`src/rtl/store_buffer_pkg.sv`:
```
// Shared defaults and entry layout for the store buffer slice.
package sb_pkg;

  localparam int unsigned SB_DEPTH = 4;
  localparam int unsigned SB_AW    = 10;

  typedef struct packed {
    logic [31:0] addr;
    logic [31:0] wdata;
    logic [3:0]  be;
    logic [31:0] pc;
  } sb_entry_t;

endpackage

```
`src/rtl/store_buffer_byte_merge.sv`:
```
// Per-lane overlay: enabled bytes of one buffered store replace bytes of the base word.
module sb_byte_merge (
  input  logic [31:0] base,
  input  logic [31:0] data,
  input  logic [3:0]  be,
  output logic [31:0] merged
);

  always_comb begin
    merged = base;
    for (int unsigned i = 0; i < 4; i++) begin
      if (be[i]) merged[8*i +: 8] = data[8*i +: 8];
    end
  end

endmodule

```
`src/rtl/store_buffer.sv`:
```
// Circular store buffer between MEM and data memory, drained one entry per cycle.
// Build option: STORE_BUFFER_FWD_EN enables load forwarding; otherwise matching loads stall.
module store_buffer
  import sb_pkg::*;
#(
  parameter int unsigned DEPTH = SB_DEPTH,
  parameter int unsigned AW    = SB_AW
) (
  input  logic        clk,
  input  logic        reset,
  input  logic        st_valid,
  input  logic [31:0] st_addr,
  input  logic [31:0] st_wdata,
  input  logic [3:0]  st_be,
  input  logic [31:0] st_pc,
  output logic        st_ready,
  input  logic        ld_valid,
  input  logic [31:0] ld_addr,
  input  logic [31:0] ld_dm_rd,
  output logic [31:0] ld_data,
  output logic        ld_stall,
  input  logic        dm_ready,
  output logic        dm_we,
  output logic [31:0] dm_addr,
  output logic [31:0] dm_wd,
  output logic [31:0] dm_pc,
  output logic [3:0]  dm_be
);

  localparam int unsigned PW = $clog2(DEPTH);
  localparam int unsigned CW = $clog2(DEPTH + 1);
  localparam logic [CW-1:0] FULL = CW'(DEPTH);

  logic [PW-1:0] head_q, head_d, tail_q, tail_d;
  logic [CW-1:0] count_q, count_d;
  sb_entry_t     entries_q [DEPTH];
  sb_entry_t     entries_d [DEPTH];
  sb_entry_t     head_entry;
  logic          push, drain;
  logic [DEPTH-1:0] hit;
  logic          unused_ld_addr;

  assign unused_ld_addr = ^{ld_addr[31:AW+2], ld_addr[1:0]};

  always_comb begin
    st_ready   = reset || (count_q != FULL);
    push       = st_valid && !reset && (count_q != FULL);
    drain      = dm_ready && !reset && (count_q != '0);
    head_entry = entries_q[head_q];
    dm_we      = drain;
    dm_addr    = head_entry.addr;
    dm_wd      = head_entry.wdata;
    dm_be      = head_entry.be;
    dm_pc      = head_entry.pc;

    head_d    = head_q;
    tail_d    = tail_q;
    count_d   = count_q;
    entries_d = entries_q;
    if (push) begin
      entries_d[tail_q] = '{addr: st_addr, wdata: st_wdata, be: st_be, pc: st_pc};
      tail_d = tail_q + 1'b1;
    end
    if (drain) head_d = head_q + 1'b1;
    case ({push, drain})
      2'b10:   count_d = count_q + 1'b1;
      2'b01:   count_d = count_q - 1'b1;
      default: count_d = count_q;
    endcase
  end

  always_ff @(posedge clk) begin
    if (reset) begin
      head_q  <= '0;
      tail_q  <= '0;
      count_q <= '0;
    end else begin
      head_q  <= head_d;
      tail_q  <= tail_d;
      count_q <= count_d;
    end
  end

  // Storage is never cleared; count_q alone qualifies which slots are live.
  always_ff @(posedge clk) begin
    entries_q <= entries_d;
  end

  // hit[k] is indexed by age (k = 0 is the oldest live entry), not by slot.
  always_comb begin
    hit = '0;
    for (int unsigned k = 0; k < DEPTH; k++) begin
      hit[k] = !reset && (CW'(k) < count_q) &&
               (entries_q[head_q + PW'(k)].addr[AW+1:2] == ld_addr[AW+1:2]);
    end
  end

`ifdef STORE_BUFFER_FWD_EN
  logic [31:0] ord_data [DEPTH];
  logic [3:0]  ord_be   [DEPTH];
  logic [31:0] chain    [DEPTH+1];

  always_comb begin
    for (int unsigned k = 0; k < DEPTH; k++) begin
      ord_data[k] = entries_q[head_q + PW'(k)].wdata;
      ord_be[k]   = hit[k] ? entries_q[head_q + PW'(k)].be : 4'b0000;
    end
  end

  assign chain[0] = ld_dm_rd;

  for (genvar g = 0; g < DEPTH; g++) begin : g_merge
    sb_byte_merge u_merge (
      .base   (chain[g]),
      .data   (ord_data[g]),
      .be     (ord_be[g]),
      .merged (chain[g+1])
    );
  end

  assign ld_data  = ld_valid ? chain[DEPTH] : ld_dm_rd;
  assign ld_stall = 1'b0;
`else
  assign ld_data  = ld_dm_rd;
  assign ld_stall = ld_valid && (|hit);
`endif

endmodule

```
`config.mk`:
```
export PLATFORM = asap7
export DESIGN_NAME = store_buffer
export DESIGN_NICKNAME = d
export VERILOG_FILES = /design/src/rtl/store_buffer_pkg.sv /design/src/rtl/store_buffer_byte_merge.sv /design/src/rtl/store_buffer.sv
export SDC_FILE = /design/constraint.sdc
export NUM_CORES = 1
export LEC_CHECK = 0
export ABC_AREA = 0
export BUFFER_PORTS_ARGS = -buffer_cell BUFx2_ASAP7_75t_R
export CAP_MARGIN = 10
export CORE_MARGIN = 1.5
export CORE_UTILIZATION = 51
export CORNER = BC
export CTS_BUF_LIST = BUFx4_ASAP7_75t_R BUFx8_ASAP7_75t_R
export CTS_CLUSTER_DIAMETER = 5
export DETAILED_ROUTE_END_ITERATION = 8
export PLACE_DENSITY_LB_ADDON = 0.15
export SLEW_MARGIN = 20
export SYNTH_ARGS = -nofsm -noshare
export SYNTH_HDL_FRONTEND = slang
export SYNTH_SLANG_ARGS = --single-unit
export TNS_END_PERCENT = 5
```
`constraint.sdc`:
```
# times in ps, capacitances in fF
create_clock -name clk -period 275 [get_ports clk]
set_clock_uncertainty 20 [all_clocks]
set_input_delay 27.5 -clock clk [delete_from_list [all_inputs] [get_ports clk]]
set_output_delay 27.5 -clock clk [all_outputs]
set_load 1 [all_outputs]
```
# Word level (Yosys, flattened, before mapping)

Cells that the tools add are included.

Equality and inequality tests: 7
Order comparisons: 10
Bitwise operators: 5
Add/subtract/negate cells: 6
Reduce and logical (&&, ||, !) cells: 19
Muxes and demuxes: 16

Operators with widths:

| operator                                                                      | count |
|---|---|
| 100-bit binary-select mux with 2-bit select                                   | 4 |
| 80-bit 2-to-1 mux                                                             | 6 |
| 400-bit bitwise mux                                                           | 1 |
| 100-bit 2-to-1 mux                                                            | 3 |
| 100-bit demux with 2-bit select                                               | 1 |
| 10-bit equality test                                                          | 4 |
| 3-bit greater-or-equal comparator (second input constant)                     | 5 |
| 2-bit inverter with 3-bit output                                              | 5 |
| 1-bit logical AND                                                             | 14 |
| 1-bit by 3-bit less-than comparator with 1-bit output (first input constant)  | 2 |
| 2-bit by 3-bit less-than comparator with 1-bit output (first input constant)  | 2 |
| 3-bit one-hot mux with 2 select lines                                         | 1 |
| 2-bit by 1-bit adder with 2-bit output (second input constant)                | 2 |
| 2-bit adder (second input constant)                                           | 2 |
| 4-bit OR reduction                                                            | 1 |
| 3-bit by 1-bit adder with 3-bit output (second input constant)                | 1 |
| 3-bit by 1-bit less-than comparator with 1-bit output (second input constant) | 1 |
| 3-bit != test (second input constant)                                         | 1 |
| 3-bit nonzero test                                                            | 1 |
| 3-bit by 1-bit subtractor with 3-bit output (second input constant)           | 1 |
| 2-bit by 1-bit equality test with 1-bit output (second input constant)        | 1 |
| 2-bit equality test (second input constant)                                   | 1 |
| 2-bit nonzero test                                                            | 1 |
| 1-bit zero test                                                               | 1 |
| 1-bit logical OR                                                              | 1 |

Bits of input ports: 169
Output and inout port bits: 135
Flip-flop bits (word level): 407
Word-level logic and storage cells: 82

# Logic depth before layout (Yosys ltp)

Gate-level depths: netlist of run 1.

Depth after elaboration: 9
Depth in mapped cells: 9
Mapped depth without buffers: 7

# Worst setup path before layout of run 1

Ideal clock, no wire load.

Path type: reg2out
Start: register head_q[0]
End: output ld_stall
Arrival time: 221.2 ps
Required time: 227.5 ps
Cell stages (with the launch flop): 10
Path buffers: 2
Path slack: 6.3 ps
Cell sequence: DFFHQNx1 > BUFx12f > BUFx12f > NAND2x1 > OA211x2 > AO21x1 > XNOR2x2 > AND5x1 > AND4x1 > OA31x2

Word-level cells in the longest chain between the ends: 9
Elaborated cells between the ends (all ways): 29
Classes of those cells: 3 x add/sub; 4 x eq/ne; 12 x mux; 4 x bitwise; 6 x reduce/logical

RTL lines:

| item                                                                         | RTL line            | RTL |
|---|---|---|
| from (decl)                                                                  | store_buffer.sv:34  | `logic [PW-1:0] head_q, head_d, tail_q, tail_d;` |
| from (signal assigned)                                                       | store_buffer.sv:74  | `head_q <= '0;` |
| from (signal assigned)                                                       | store_buffer.sv:78  | `head_q <= head_d;` |
| 2-bit by 1-bit adder with 2-bit output / 2-bit adder (equally long branches) | store_buffer.sv:94  | `(entries_q[head_q + PW'(k)].addr[AW+1:2] == ld_addr[AW+1:2]);` |
| 2-bit inverter with 3-bit output (implied by the code)                       | store_buffer.sv:94  |  |
| 100-bit binary-select mux with 2-bit select                                  | store_buffer.sv:94  |  |
| 80-bit 2-to-1 mux (implied by the code) (2 in series)                        | store_buffer.sv:94  |  |
| 10-bit equality test                                                         | store_buffer.sv:94  |  |
| 1-bit logical AND                                                            | store_buffer.sv:93  | `hit[k] = !reset && (CW'(k) < count_q) &&` |
| 4-bit OR reduction *                                                         | store_buffer.sv:125 | `assign ld_stall = ld_valid && (\|hit);` |
| 1-bit logical AND *                                                          | store_buffer.sv:125 |  |
| to (decl)                                                                    | store_buffer.sv:21  | `output logic ld_stall,` |

Every way passes the cells marked *; elsewhere a longest branch is shown, timed or not. The select of a mux whose other input is x is not followed.

# Worst setup path after layout of run 1

Same ends and word-level chain as after synthesis.

==> results.yml, run 1 <==
clocking:
  cts_inserted_buffers: 55
  cts_root_buf: "BUFx8"
  cts_sinks: 407
  htreeDepth: 2
  cts_buffer_depth: 3
  path_clk_slew_ps: 12
  cts_tree: "built"
  clk_latency_ps: 67
synth:
  netlist-cell-type-count: 38
  synth_compound_area_frac: 0.2767
  syn_area_um2: 285.8
  synth_top_area_cell: "DFFHQNx1"
  ys_warn_count: 1
  synth_xor_area_frac: 0.01801
  yosys.area_share.simple: 0.2126
  synth_top_area_share: 0.4152
  yosys_most_used_dff: "DFFHQNx1"
  synth_most_common_cell: "AO21x1"
  syn_inst: 2265
  ys_seq_area_frac: 0.4152
  avgSynthCellArea_um2: 0.1262
  ys_ff_latch: 407
  syn_nets: 2434
  synthAdderAreaFrac: 0
  synthTopCellsByCount: "AO21x1, DFFHQNx1, NOR2x1"
  synth_area_leaders: "DFFHQNx1, AO21x1, NOR2x1"
  synth_comb_area_leader: "compound AO/OA/AOI/OAI gates"
  async_reset_ff_frac: 0
drt:
  vias: 22330
  firstDrtPassIters: 4
  wl_m4_um: 579
  wl_m3_mm: 3.272
  wl_m2_mm: 2.573
  wl_mm: 6.700
  drcViolationCount: 0
  drt_iter0_drc: 467
  wire_per_inst_um: 2.100
  avgViaCountPerCell: 6.997
  ant_nets: 0
power_and_ir_drop:
  peakVddDrop_v: 0.006709
  p_leak_uw: 0.2404
  powerDensity_nw_per_um2: 22880
timing:
  fin_crit_sh: 1.317
  fmax_mhz: 2760
  finalSetupViolCount: 97
  setup_slack_ps: -87.30
  slew_headroom: 0.4478
  rsz0062_at_grt: "true"
  hold_violations: 0
  slew_viol_final: 0
  period_needed_ps: 362.3
  hold-worst-slack_ps: 4.752
  worst_pin_slew_ps: 176.7
floorplanning:
  start_util: 0.5144
  dieArea_um2: 711.4
  coreArea_um2: 555.6
  chipHeight_um: 26.67
  row_count: 87
  boundaryPins: 304
  dieWidth_um: 26.67
global_route:
  grt_max_degree: 79
  busiest_layer: "M2"
  grt_pass1_wl_mm: 10.49
  m2_usage: 0.2538
  m3_usage: 0.2326
  grt.overflow.total: 0
  m4_usage: 0.02480
  track_usage: 0.1116
  grt_pass1_vias: 21360
cells_and_area:
  drive_gt1_frac: 0.4289
  fin_cells: 3191
  num_antenna_cells: 0
  final_nets: 3143
  synthToLayoutAreaGrowth_pct: 26.80
worst_setup_path:
  path_max_fanout: 7
  r2r_start: "count_q[0]"
  worstRegToRegCells: 8
  cp_data_required_time_ps: 228
  regToRegSetupSlack_ps: -3
  worst_setup_path_start_kind: "flip-flop"
  cp.arrival_ps: 315
  critPathKind: "reg2out"
  r2r_end: "entries_q[306]"
  cp-end-kind: "output pin"
min_path:
  whs_path_depth: 6
  hold_class: "in2reg"
  min_to: "entries_q[211]"
  hp-start: "st_pc[11]"
outcome:
  failed_checks: "setup timing"
  outcome: "complete, but fails checks"
job:
  max-cap-violations: 0
placed_design:
  routabilityCongestion: 0.5735
  io_buffer_count: 217
  dp.cells: 2543
  hpwl_mm: 3.974
cells by family after synthesis:
group	count (synthesis)
compound gates	804
xor+xnor	32
buf+inv	333
flops	407
simple gates	689
worst max-delay path by stage:
stage | startpoint | slack (ps) | endpoint
after floorplan | head_q[0] | 6 | ld_stall
after global placement | head_q[0] | -17 | ld_stall
after detailed placement | head_q[0] | -17 | ld_stall
after CTS | head_q[0] | -90 | ld_stall
after global routing | head_q[0] | -96 | ld_stall
final | head_q[0] | -87 | ld_stall
layout make-up:
class,instances,area [um^2]
fillers,2828,193.2
multi-input cells,1525,146.6
flip-flops and latches,407,118.7
repair buffers,859,70.86
clock buffers,77,12.74
inverters,125,5.628
well taps,174,5.074
clock inverters,23,2.683
repair inverters,1,0.08748
routing by layer:
layer,vias to the layer above,part of all wire
M6,0,0.00075
M3,1084,0.49
M5,18,0.040
M2,12040,0.38
M4,263,0.086
M1,8926,-
M7,-,0
state kept, by name, indices dropped and copies added, names as in the netlist:
signal,count
entries_q,400
head_q,2
count_q,3
tail_q,2
power breakdown:
group          switching, uW  internal, uW  leakage [uW]
Clock                    898          1220        0.0122
Sequential               494          3250        0.0593
Combinational            930          1500         0.169
Total                   2320          5970         0.240
repair_timing:
item | in CTS | in global routing
hold endpoints to repair | 407 | 4
setup endpoints to repair | 100 | 139
setup buffers | 5 | 0
hold buffers | 526 | 2
cloned | 14 | 1
pin swaps | 17 | 27
resized for setup | 102 | 24
cells in the final DEF, fill, tap and decap left out, drive strengths merged:
| master | netlist | layout |
|---|---|---|
| OA31 | 1 | 1 |
| AND4 | 7 | 7 |
| NOR3 | 3 | 3 |
| BUF | 208 | 936 |
| AO221 | 2 | 2 |
| NOR2 | 405 | 405 |
| OA222 | 1 | 1 |
| AO21 | 531 | 531 |
| OA22 | 2 | 2 |
| OR3 | 10 | 10 |
| OR2 | 96 | 96 |
| DFFHQN | 407 | 407 |
| OR5 | 1 | 1 |
| NAND2 | 119 | 119 |
| INV | 125 | 145 |
| AO211 | 1 | 1 |
| AOI221 | 1 | 1 |
| AND3 | 16 | 16 |
| XOR2 | 1 | 1 |
| AOI211 | 6 | 6 |
| OA21 | 20 | 20 |
| CKINVDC | 0 | 4 |
| XNOR2 | 31 | 31 |
| OAI21 | 95 | 95 |
| OA211 | 118 | 118 |
| AOI22 | 2 | 2 |
| AO32 | 2 | 2 |
| AND2 | 29 | 29 |
| AOI21 | 17 | 17 |
| AO22 | 2 | 2 |
| AND5 | 3 | 3 |
| OAI22 | 3 | 3 |
critical path, cell delays in order, from the launching register on:
cell and delay, ps:
DFFHQNx3 53, BUFx6f 19, BUFx12f 15, NAND2x1 8, OA211x2 26, AO21x2 20
XNOR2x2 21, AND5x1 29, AO32x1 19, OA31x2 21, BUFx3 13
stage by stage:
stage	power [uW]	TNS, ps	util	instance area, um^2	setup WS (ps)
final	8291	-4959	0.6523	362.4	-87.30
after global routing	8534	-5726	0.6523	362.4	-96.44
after CTS	8270	-4578	0.6497	361.0	-90.30
after detailed placement	5864	-17.05	0.5436	302.0	-16.83
after global placement	5838	-17.76	0.5436	302.0	-16.60
after floorplan	5449	0	-	285.8	6.329
Note: power is estimated with default switching activity, not from simulation.
==> inputs of run 2 (changes only) <==
==> constraint.sdc (replaced) <==
# times in ps, capacitances in fF
create_clock -name clk -period 275 [get_ports clk]
set_clock_uncertainty 20 [all_clocks]
set_input_delay 13.75 -clock clk [delete_from_list [all_inputs] [get_ports clk]]
set_output_delay 13.75 -clock clk [all_outputs]
set_load 1 [all_outputs]
==> results.yml, run 2 (synthesis results as in run 1) <==
outcome:
  outcome: "complete, but fails checks"
  failed_checks: "setup timing"
timing:
  setup_slack_ps: -71.15
  fin_crit_sh: 1.259
  setup-tns-final_ps: -3157
  worst_pin_slew_ps: 158.9
  slew_headroom: 0.5033
  rsz0062_at_grt: "true"
  fmax_mhz: 2889
  period_needed_ps: 346.2
  hold_violations: 0
  slew_viol_final: 0
  finalSetupViolCount: 91
global_route:
  grt_pass1_wl_mm: 10.32
  grt_max_degree: 124
  track_usage: 0.1090
  grt_pass1_vias: 21110
  grt.overflow.total: 0
power_and_ir_drop:
  fin_total_pwr_uw: 8209
  p_leak_uw: 0.2469
  powerDensity_nw_per_um2: 22200
  peakVddDrop_v: 0.005604
clocking:
  cts_buffer_depth: 3
  htreeDepth: 2
  path_clk_slew_ps: 11
  cts_root_buf: "BUFx8"
  cts_tree: "built"
  cts_sinks: 407
  clk_latency_ps: 67
  cts_inserted_buffers: 56
floorplanning:
  chipHeight_um: 26.67
  row_count: 87
  dieWidth_um: 26.67
  dieArea_um2: 711.4
  coreArea_um2: 555.6
  boundaryPins: 304
  start_util: 0.5144
drt:
  drcViolationCount: 0
  vias: 22740
  firstDrtPassIters: 4
  avgViaCountPerCell: 6.905
  wire_per_inst_um: 2.069
  ant_nets: 0
  wl_mm: 6.814
  drt_iter0_drc: 400
worst_setup_path:
  critPathKind: "reg2out"
  cp-end-kind: "output pin"
  path_max_fanout: 7
  worstRegToRegCells: 7
  cp.arrival_ps: 312
  cp_data_required_time_ps: 241
  worst_setup_path_start_kind: "flip-flop"
cells_and_area:
  final_nets: 3248
  finalInstanceArea_um2: 369.8
  synthToLayoutAreaGrowth_pct: 29.38
  top_register: "entries_q"
  final_cell_mix: "BUFx2, AO21x1, NOR2x1, DFFHQNx1, INVx1"
  largest_reg_flops: 400
  reg_top3: "entries_q x400, count_q x3"
  drive_gt1_frac: 0.4473
  fin_cells: 3293
  final_common_cell: "BUFx2"
  num_antenna_cells: 0
placed_design:
  routabilityCongestion: 0.5666
  placed_area_um2: 301.2
  hpwl_mm: 3.999
  dp.cells: 2539
  io_buffer_count: 217
job:
  max-cap-violations: 0
min_path:
  whs_path_depth: 7
  hold_class: "in2reg"
[run 2: changes by cell type in the layout (fill, tap and decap cells not counted), moves of 3 or more]
| cell | previous run | this run |
|---|---|---|
| BUFx3 | 93 | 88 |
| CKINVDCx6p67 | 3 | 0 |
| INVx6 | 0 | 3 |
| BUFx16f | 1 | 5 |
| BUFx6f | 33 | 46 |
| BUFx2 | 705 | 804 |
[run 2: final timing paths]
kind / startpoint / end / slack, ps
setup / recovery: head_q[0] / ld_stall / -71
hold / removal: st_wdata[22] / entries_q[158] / 4
setup reg to reg: count_q[0] / entries_q[217] / 7
hold reg to reg: entries_q[251] / entries_q[251] / 28
[run 2: critical path, stage by stage (launching register included)]
cell	delay (ps)
DFFHQNx3	49
BUFx6f	19
BUFx12f	16
NAND2x2	6
OA211x2	27
AO21x1	17
XNOR2x2	20
AND5x1	30
AND4x1	24
OA31x2	21
BUFx3	12
[run 2: metrics by stage]
stage                     hold WS [ps]    util  worst slack (ps)
final                            3.545  0.6656            -71.15
after global routing            0.7104  0.6656            -81.63
after CTS                       -59.74  0.6446            -71.53
after detailed placement         7.521  0.5422            -6.792
after global placement           7.521  0.5422            -6.688
after floorplan                 -2.671       -             20.08
[run 2: routing by layer]
metal	global-route usage	vias up	wire length, um
M1	-	9134	-
M4	0.02480	265	582
M6	0.001220	0	5
M2	0.2496	12140	2637
M5	0.03017	18	273
M7	0	-	0
M3	0.2249	1179	3316
[run 2: where the power goes]
part | leakage (uW) | switching [uW] | internal [uW]
registers | 0.0593 | 501 | 3250
logic | 0.175 | 910 | 1450
clock network | 0.0121 | 893 | 1210
[run 2: final cells by class]
cell class	instances	area, um^2
well taps	174	5.074
flip-flops and latches	407	118.7
repair buffers	964	79.20
inverters	125	5.555
clock inverters	22	2.172
clock buffers	76	12.57
fillers	2716	185.8
multi-input cells	1525	146.5
[run 2: what timing repair did]
| action | 4_1_cts | 5_1_grt |
|---|---|---|
| endpoints found under the setup margin | 93 | 109 |
| hold buffers | 532 | 98 |
| endpoints found under the hold margin | 407 | 75 |
| gates resized for setup | 77 | 58 |
| setup buffers | 3 | 9 |
| gates cloned | 9 | 7 |
| pin swaps | 8 | 60 |
==> inputs of run 3 (changes only) <==
- SETUP_SLACK_MARGIN: unset -> 30.0
==> results.yml, run 3 (synthesis results as in run 1) <==
outcome:
  outcome: "complete, but fails checks"
  failed_checks: "setup timing"
timing:
  hold_violations: 0
  fmax_mhz: 2812
  slew_headroom: 0.4507
  setup_slack_ps: -80.65
  slew_viol_final: 0
  finalSetupViolCount: 91
  fin_crit_sh: 1.293
  rsz0062_at_grt: "true"
  worst_pin_slew_ps: 175.8
  period_needed_ps: 355.7
drt:
  drcViolationCount: 0
  wl_m4_um: 634
  drt_iter0_drc: 432
  wire_per_inst_um: 2.082
  wl_m2_mm: 2.612
  vias: 22830
  wl_m3_mm: 3.296
  firstDrtPassIters: 4
  avgViaCountPerCell: 6.981
  wl_mm: 6.807
  ant_nets: 0
cells_and_area:
  drive_gt1_frac: 0.4577
  synthToLayoutAreaGrowth_pct: 29.93
  top_register: "entries_q"
  largest_reg_flops: 400
  fin_cells: 3270
  final_common_cell: "BUFx2"
  final_cell_mix: "BUFx2, AO21x1, DFFHQNx1"
  final_nets: 3216
  reg_top3: "entries_q x400, count_q x3"
  num_antenna_cells: 0
placed_design:
  dp.cells: 2531
  routabilityCongestion: 0.5677
  hpwl_mm: 3.940
  io_buffer_count: 217
  preCtsSetupSlack_ps: -5.522
global_route:
  grt_max_degree: 100
  grt_pass1_vias: 21280
  grt.overflow.total: 0
  grt_pass1_wl_mm: 10.36
  track_usage: 0.1102
floorplanning:
  row_count: 87
  boundaryPins: 304
  start_util: 0.5144
  dieArea_um2: 711.4
  dieWidth_um: 26.67
  chipHeight_um: 26.67
  coreArea_um2: 555.6
power_and_ir_drop:
  peakVddDrop_v: 0.005812
  p_leak_uw: 0.2491
  powerDensity_nw_per_um2: 22400
  fin_total_pwr_uw: 8318
clocking:
  cts_tree: "built"
  path_clk_slew_ps: 12
  cts_buffer_depth: 3
  cts_sinks: 407
  htreeDepth: 2
  clk_latency_ps: 67
  cts_root_buf: "BUFx8"
  cts_inserted_buffers: 59
worst_setup_path:
  critPathKind: "reg2out"
  cp_data_required_time_ps: 241
  path_max_fanout: 50
  cp.arrival_ps: 322
  worst_setup_path_start_kind: "flip-flop"
  cp-end-kind: "output pin"
job:
  max-cap-violations: 0
min_path:
  hold_class: "in2reg"
[run 3: through the flow]
stage	TNS [ps]	hold slack [ps]	instance area, um^2	utilization
final	-2920	2.499	371.4	0.6684
after detailed placement	-5.522	7.521	300.2	0.5403
after global placement	-4.004	7.521	300.2	0.5403
after global routing	-3671	0.009201	371.4	0.6684
after floorplan	0	-2.671	285.8	-
after CTS	-3951	-59.59	358.9	0.6460
[run 3: worst paths after layout]
path / cells past startpoint / from / endpoint / slack [ps]
max: 7 / head_q[0] / dm_wd[8] / -81
min: 7 / st_addr[20] / entries_q[88] / 2
max reg2reg: 7 / count_q[0] / entries_q[69] / 17
min reg2reg: 2 / entries_q[233] / entries_q[233] / 29
[run 3: power by group]
group          switching, uW  internal, uW  total [uW]
logic                    908          1430        2340
clock network            957          1260        2210
registers                515          3250        3760
total                   2380          5940        8320
[run 3: layout make-up]
class,instances,area [um^2]
Clock buffer,79,12.95
Clock inverter,31,2.566
Fill cell,2694,184.2
Inverter,125,5.540
Multi-Input combinational cell,1525,149.3
Sequential cell,407,118.7
Tap cell,174,5.074
Timing Repair Buffer,929,77.22
[run 3: repair_timing]
item | 4_1_cts | 5_1_grt
hold buffers | 533 | 73
gates resized for setup | 54 | 139
endpoints found under the hold margin | 407 | 55
cloned | 15 | 6
pin swaps | 6 | 36
endpoints found under the setup margin | 208 | 426
setup buffers | 2 | 0
[run 3: routing by layer]
metal | vias up | GRT usage | part of all wire
M1 | 9079 | - | -
M2 | 12230 | 0.2493 | 0.38
M3 | 1231 | 0.2287 | 0.48
M4 | 265 | 0.02768 | 0.093
M5 | 20 | 0.02966 | 0.038
M6 | 0 | 0.001046 | 0.00088
M7 | - | 0 | 0
[run 3: critical path, stage by stage (launching register included)]
cell      delay (ps)
DFFHQNx3          51
BUFx6f            19
BUFx4f            23
BUFx16f           21
NAND2x2           30
OA211x2           23
AO21x1            12
BUFx2             14
